### src/rtl/bb_lcd_pkg.sv
// Shared constants and helpers for the N-digit BCD counter with static LCD drive.
// The segment bit order is a..g = bit 0..6.
package bb_lcd_pkg;

    localparam logic [6:0] SEG_BLANK = 7'b0000000;
    localparam logic [6:0] SEG_E     = 7'b0111001;
    localparam logic [6:0] SEG_0     = 7'b0111111;
    localparam logic [6:0] SEG_1     = 7'b0000110;
    localparam logic [6:0] SEG_2     = 7'b1011011;
    localparam logic [6:0] SEG_3     = 7'b1001111;
    localparam logic [6:0] SEG_4     = 7'b1100110;
    localparam logic [6:0] SEG_5     = 7'b1101101;
    localparam logic [6:0] SEG_6     = 7'b1111101;
    localparam logic [6:0] SEG_7     = 7'b0000111;
    localparam logic [6:0] SEG_8     = 7'b1111111;
    localparam logic [6:0] SEG_9     = 7'b1101111;

    function automatic logic [6:0] seg7(input logic [3:0] bcd);
        case (bcd)
            4'd0:    return SEG_0;
            4'd1:    return SEG_1;
            4'd2:    return SEG_2;
            4'd3:    return SEG_3;
            4'd4:    return SEG_4;
            4'd5:    return SEG_5;
            4'd6:    return SEG_6;
            4'd7:    return SEG_7;
            4'd8:    return SEG_8;
            4'd9:    return SEG_9;
            default: return SEG_E;
        endcase
    endfunction

    // Returns {carry, digit}; any value >= 9 (including illegal codes) rolls to 0.
    function automatic logic [4:0] bcd_inc(input logic [3:0] d);
        if (d >= 4'd9) return {1'b1, 4'd0};
        return {1'b0, d + 4'd1};
    endfunction

    // Returns {borrow, digit}; an illegal code clamps to 9 without borrowing.
    function automatic logic [4:0] bcd_dec(input logic [3:0] d);
        if (d == 4'd0) return {1'b1, 4'd9};
        if (d > 4'd9)  return {1'b0, 4'd9};
        return {1'b0, d - 4'd1};
    endfunction

endpackage

### src/rtl/bb_bcd_digit_updn.sv
// One BCD digit of the up/down chain: steps when tick and carry/borrow-in are both set.
module bb_bcd_digit_updn
    import bb_lcd_pkg::*;
(
    input  logic       clk_i,
    input  logic       rst_i,
    input  logic       tick_i,
    input  logic       up_i,
    input  logic       load_i,
    input  logic [3:0] load_dig_i,
    input  logic       cin_i,
    output logic [3:0] dig_o,
    output logic       cout_o
);

    logic [3:0] dig_q, dig_d;
    logic [4:0] inc_r, dec_r;

    always_comb begin
        inc_r  = bcd_inc(dig_q);
        dec_r  = bcd_dec(dig_q);
        dig_d  = dig_q;
        cout_o = 1'b0;
        if (load_i) begin
            dig_d = load_dig_i;
        end else if (tick_i && cin_i) begin
            if (up_i) {cout_o, dig_d} = inc_r;
            else      {cout_o, dig_d} = dec_r;
        end
    end

    always_ff @(posedge clk_i or posedge rst_i) begin
        if (rst_i) dig_q <= 4'd0;
        else       dig_q <= dig_d;
    end

    assign dig_o = dig_q;

endmodule

### src/rtl/bb_lcd_ncnt.sv
// N-digit BCD up/down counter driving a static (AC) 7-segment LCD.
// Count and frame rates are derived from the slow clock by two prescalers.
module bb_lcd_ncnt
    import bb_lcd_pkg::*;
#(
    parameter int unsigned DIGITS    = 2,
    parameter int unsigned CNT_DIV   = 2048,
    parameter int unsigned FRAME_DIV = 32
) (
    input  logic                  clk_i,
    input  logic                  rst_i,
    input  logic                  en_i,
    input  logic                  up_i,
    input  logic                  load_i,
    input  logic [4*DIGITS-1:0]   load_val_i,
    input  logic                  blank_lz_i,
    output logic [4*DIGITS-1:0]   cnt_o,
    output logic                  step_o,
    output logic                  wrap_o,
    output logic                  lcdcom_o,
    output logic [7*DIGITS-1:0]   lcdseg_o
);

    localparam int unsigned CNT_W = (CNT_DIV > 1) ? $clog2(CNT_DIV) : 1;
    localparam int unsigned FRM_W = (FRAME_DIV > 1) ? $clog2(FRAME_DIV) : 1;
    localparam logic [CNT_W-1:0] PRE_MAX = CNT_W'(CNT_DIV - 1);
    localparam logic [FRM_W-1:0] FRM_MAX = FRM_W'(FRAME_DIV - 1);

    logic [CNT_W-1:0]  pre_q, pre_d;
    logic [FRM_W-1:0]  frm_q, frm_d;
    logic              com_q, com_d;
    logic              step_q, step_d;
    logic              wrap_q, wrap_d;
    logic              tick;
    logic              frm_wrap;
    logic [DIGITS:0]   carry;
    logic [DIGITS-1:0] blank;
    logic              lead;

    assign tick     = en_i && (pre_q == PRE_MAX);
    assign frm_wrap = (frm_q == FRM_MAX);

    always_comb begin
        pre_d = pre_q;
        if (load_i)     pre_d = '0;
        else if (en_i)  pre_d = tick ? '0 : pre_q + CNT_W'(1);

        frm_d = frm_wrap ? '0 : frm_q + FRM_W'(1);
        com_d = com_q ^ frm_wrap;

        // load wins over a coincident tick, so no pulse is produced for it
        step_d = tick && !load_i;
        wrap_d = step_d && carry[DIGITS];
    end

    always_ff @(posedge clk_i or posedge rst_i) begin
        if (rst_i) begin
            pre_q  <= '0;
            frm_q  <= '0;
            com_q  <= 1'b0;
            step_q <= 1'b0;
            wrap_q <= 1'b0;
        end else begin
            pre_q  <= pre_d;
            frm_q  <= frm_d;
            com_q  <= com_d;
            step_q <= step_d;
            wrap_q <= wrap_d;
        end
    end

    assign carry[0] = 1'b1;

    for (genvar g = 0; g < DIGITS; g++) begin : g_dig
        bb_bcd_digit_updn u_dig (
            .clk_i      (clk_i),
            .rst_i      (rst_i),
            .tick_i     (tick),
            .up_i       (up_i),
            .load_i     (load_i),
            .load_dig_i (load_val_i[4*g +: 4]),
            .cin_i      (carry[g]),
            .dig_o      (cnt_o[4*g +: 4]),
            .cout_o     (carry[g+1])
        );
    end

    // Blank zeros from the MSD down until the first non-zero digit; digit 0 always shows.
    always_comb begin
        lead  = 1'b1;
        blank = '0;
        for (int d = DIGITS - 1; d >= 1; d--) begin
            if (lead && (cnt_o[4*d +: 4] == 4'd0)) blank[d] = blank_lz_i;
            else                                   lead     = 1'b0;
        end
    end

    for (genvar g = 0; g < DIGITS; g++) begin : g_seg
        assign lcdseg_o[7*g +: 7] = (blank[g] ? SEG_BLANK : seg7(cnt_o[4*g +: 4])) ^ {7{com_q}};
    end

    assign step_o   = step_q;
    assign wrap_o   = wrap_q;
    assign lcdcom_o = com_q;

endmodule

### config.mk
export PLATFORM = ihp-sg13g2
export DESIGN_NAME = bb_lcd_ncnt
export DESIGN_NICKNAME = d
export VERILOG_FILES = /design/src/rtl/bb_lcd_pkg.sv /design/src/rtl/bb_bcd_digit_updn.sv /design/src/rtl/bb_lcd_ncnt.sv
export SDC_FILE = /design/constraint.sdc
export NUM_CORES = 1
export LEC_CHECK = 0
export BUFFER_PORTS_ARGS = -buffer_cell sg13g2_buf_2
export CORE_MARGIN = 35
export CORE_UTILIZATION = 45
export CTS_BUF_LIST = sg13g2_buf_4 sg13g2_buf_8 sg13g2_buf_16
export CTS_CLUSTER_SIZE = 6
export DETAILED_ROUTE_END_ITERATION = 10
export PLACE_DENSITY_LB_ADDON = 0.15
export REMOVE_ABC_BUFFERS = 1
export SETUP_SLACK_MARGIN = 0.15
export SLEW_MARGIN = 10
export SYNTH_ARGS = -nofsm -noshare
export SYNTH_HDL_FRONTEND = slang
export SYNTH_HIERARCHICAL = 1
export SYNTH_SLANG_ARGS = --single-unit
export TNS_END_PERCENT = 1
### constraint.sdc
create_clock -name clk_i -period 1.6 [get_ports clk_i]
set_input_delay 0.08 -clock clk_i [delete_from_list [all_inputs] [get_ports clk_i]]
set_output_delay 0.08 -clock clk_i [all_outputs]
set_load 0.03 [all_outputs]
==> impl_results.md <==
- Fin. max-slew vios: 0
- Pre-antenna DRT Iters: 4
- Global-route wire length before repair: 11,460 µm
- Post-route ant nets: 0
- Metal2 global-route usage: 10.02%
- Worst relative slew slack: between 80% and 90%
- Die area: around 25,000 µm²
- Pwr per Cell Area: 368.8 nW/µm²
- Synth Register Bits: 27
- LEAKAGE: 216.3 nW
- Seq/Total Area, Yosys: between 30% and 40%
- GRT Total Usage: 3.813%
- Setup ws final: 0.008333 ns
- Layout area overhead: 16.89%
- Min Hold Slack: ~0.061 ns
- Post-Place Worst Slack: around 0.023 ns
- Hold WC Path Type: primary input to flip-flop
- Max-fanout violation count: 0
- Vias per std cell: roughly 5.7
- Global route hottest layer: Metal2
- Vias in the first global route: about 1,800
- Critical Path AT: 1.66 ns
- Min cycle time layout: 1.592 ns
- Post-Syn Area: about 3600 µm²
- CTS Buf Count: 5
- Worst Setup SP: pre_q[2]
- Buffers added on ports: 38
- Total of warnings raised by yosys: 5
- Drt initial violations: 92
- R2R Path Start: pre_q[2]
- ANT cells: 0
- Routed len/inst: 22.27 µm
- Top FF cell, synth: dfrbpq_1
- Unique cell type count in the Yosys netlist: 30
- RSZ-0062 raised after global routing: true
- Die height: 159.3 µm
- Maxcap violations: 0
- CP endpoint kind: flip-flop
- Core ar.: 7385 µm²
- WP data required: 1.67 ns
- Clock Path Buffers: 2
- Root buffer cell: buf_4
- Proportion of layout cells with a drive suffix above 1: 18.60%
- Well Taps: 0
- CTS clk-pin slew, worst paths: 0.05 ns
- Commonest non-fill, non-tap cell in the layout: buf_1
- Die Span X: 159.3 µm
- Worst Skew: 0.003619 ns
- Starting density of the core: 48.60%
- Most frequent cells in the layout: 46 x buf_1, 42 x buf_2, 29 x xnor2_1, 24 x nor2_1
- DRC errors left: 0
- IO Pins: 39
- Total congestion overflow: 0
- Largest net degree at the start of global routing: 9
- Vias: 1,862
- Min-delay src: load_val_i[4]
- Cell mode on critical path: buf_1
- Rows: 22
- Metal4 GRT Util: 0%
- Critical path launch point type: flip-flop
- CP max stage delay: 0.21 ns
- H-tree depth: 2
- Status: completed
- CTS tree: done
- Syn Inst Count: 249
- Clock Sinks: 27
- Final-stage net count: 343
- CP max stage cell: nor4_2
- Final-report setup violation count: 0
- Metal3 WL: 2998 µm
- CP Cell Sequence: nand4_1, nor4_2, nand2_2, buf_1, buf_1, buf_1, buf_1, buf_1, buf_1, buf_1, buf_1, buf_1, buf_1, buf_2, nor3_2
- Syn avg cell area: 14.41 µm²
- Final hold vios: 0
- Crit path kind: flip-flop to flip-flop
- Metal4 WL: 154 µm
- Crit Path Max Fanout: 3
- Worst skew pair latency: 0.19 ns
- Metal3 Use GR: ~5.7%
- Cts hold-fix bufs: 0
- Final wirelength: between 7000 and 8000 µm
- Fmax: 628.3 MHz
- Final period util: between 90% and 100%
- Metal2 WL: 4149 µm
- HPWL after DPL: 5650 µm
- Worst-Margin Slew: 0.2555 ns
- Peak supply drop: 0.002272 V
- Antenna violations before repair: 0
- GPL Wtd Cong: just under 0.5
==> what timing repair did <==
action,in CTS,in global routing
endpoints found under the setup margin,5,8
pin swaps,6,5
setup buffers,17,3
resized for setup,5,6
==> power breakdown <==
part	switching (mW)	internal [mW]	total (mW)
clock	0.133	0.117	0.251
combinational	0.216	0.136	0.353
sequential	0.0213	0.922	0.944
total	0.371	1.18	1.55
==> final timing paths <==
kind / slack, ns / cells after the start / end
min in group asynchronous: 0.17 / 2 / g_dig[1].u_dig/dig_o[1]
hold reg to reg: 0.29 / 1 / frm_q[3]
max in group asynchronous: 1.11 / 3 / pre_q[0]
hold / removal: 0.06 / 3 / g_dig[1].u_dig/dig_o[0]
setup reg to reg: 0.008 / 15 / wrap_o
setup / recovery: 0.008 / 15 / wrap_o
==> registers in the layout, summed over array words and instances, names as in the netlist <==
register           flops
lcdcom_o               1
pre_q                 11
g_dig.u_dig/dig_o      8
frm_q                  5
wrap_o                 1
step_o                 1
==> per-layer routing <==
metal / part of all wire (%) / vias up
Metal4: 2.1 / 0
Metal3: 41 / 30
Metal1: - / 1017
Metal2: 57 / 815
Metal5: 0 / -
==> area by class of cell <==
cell class              instances  area (µm²)
flip-flops and latches         27        1330
clock buffers                   5       72.58
multi-input cells             184        1945
inverters                      22       119.8
tie cells                       1       7.258
fillers                       425        3190
clock inverters                 1       5.443
repair buffers                 88       714.9
==> logic make-up after synthesis <==
logic type / share of synthesized area, %
and+or+nand+nor: 24.93
other: 0.2022
AOI/OAI and AO/OA: 13.49
buffers and inverters: 9.152
xor gates and xnor gates: 15.37
DFF: 36.86
==> critical path, delay by kind of cell, from the launching register on <==
kind	cells	cell delay [ns]
buf+inv	11	0.72
flops	1	0.20
simple gates	4	0.55
==> Yosys cell counts, drive strengths merged (7+ instances only) <==
master	n	area share, %
a22oi	9	2.7
inv	22	3.3
xnor2	29	12
nor3	15	4.0
o21ai	15	3.8
a21oi	20	5.1
nor4	7	3.0
or2	8	2.1
xor2	9	3.6
dfrbpq	27	37
nand2	17	3.5
nor2	25	5.1
buf	15	5.8
==> per-stage QoR <==
stage / instances / util, % / setup TNS (ns) / power (mW) / area [µm²]
global route: 328 / 56.81 / -0.2718 / 1.623 / 4195
finish: 328 / 56.81 / 0 / 1.547 / 4195
global placement: 302 / 53.39 / 0 / 1.309 / 3943
floorplan: 234 / - / -0.1780 / 1.177 / 3380
CTS: 325 / 56.24 / 0 / 1.559 / 4153
detailed placement: 302 / 53.39 / 0 / 1.309 / 3943
Power figures use the tool's default switching activity.
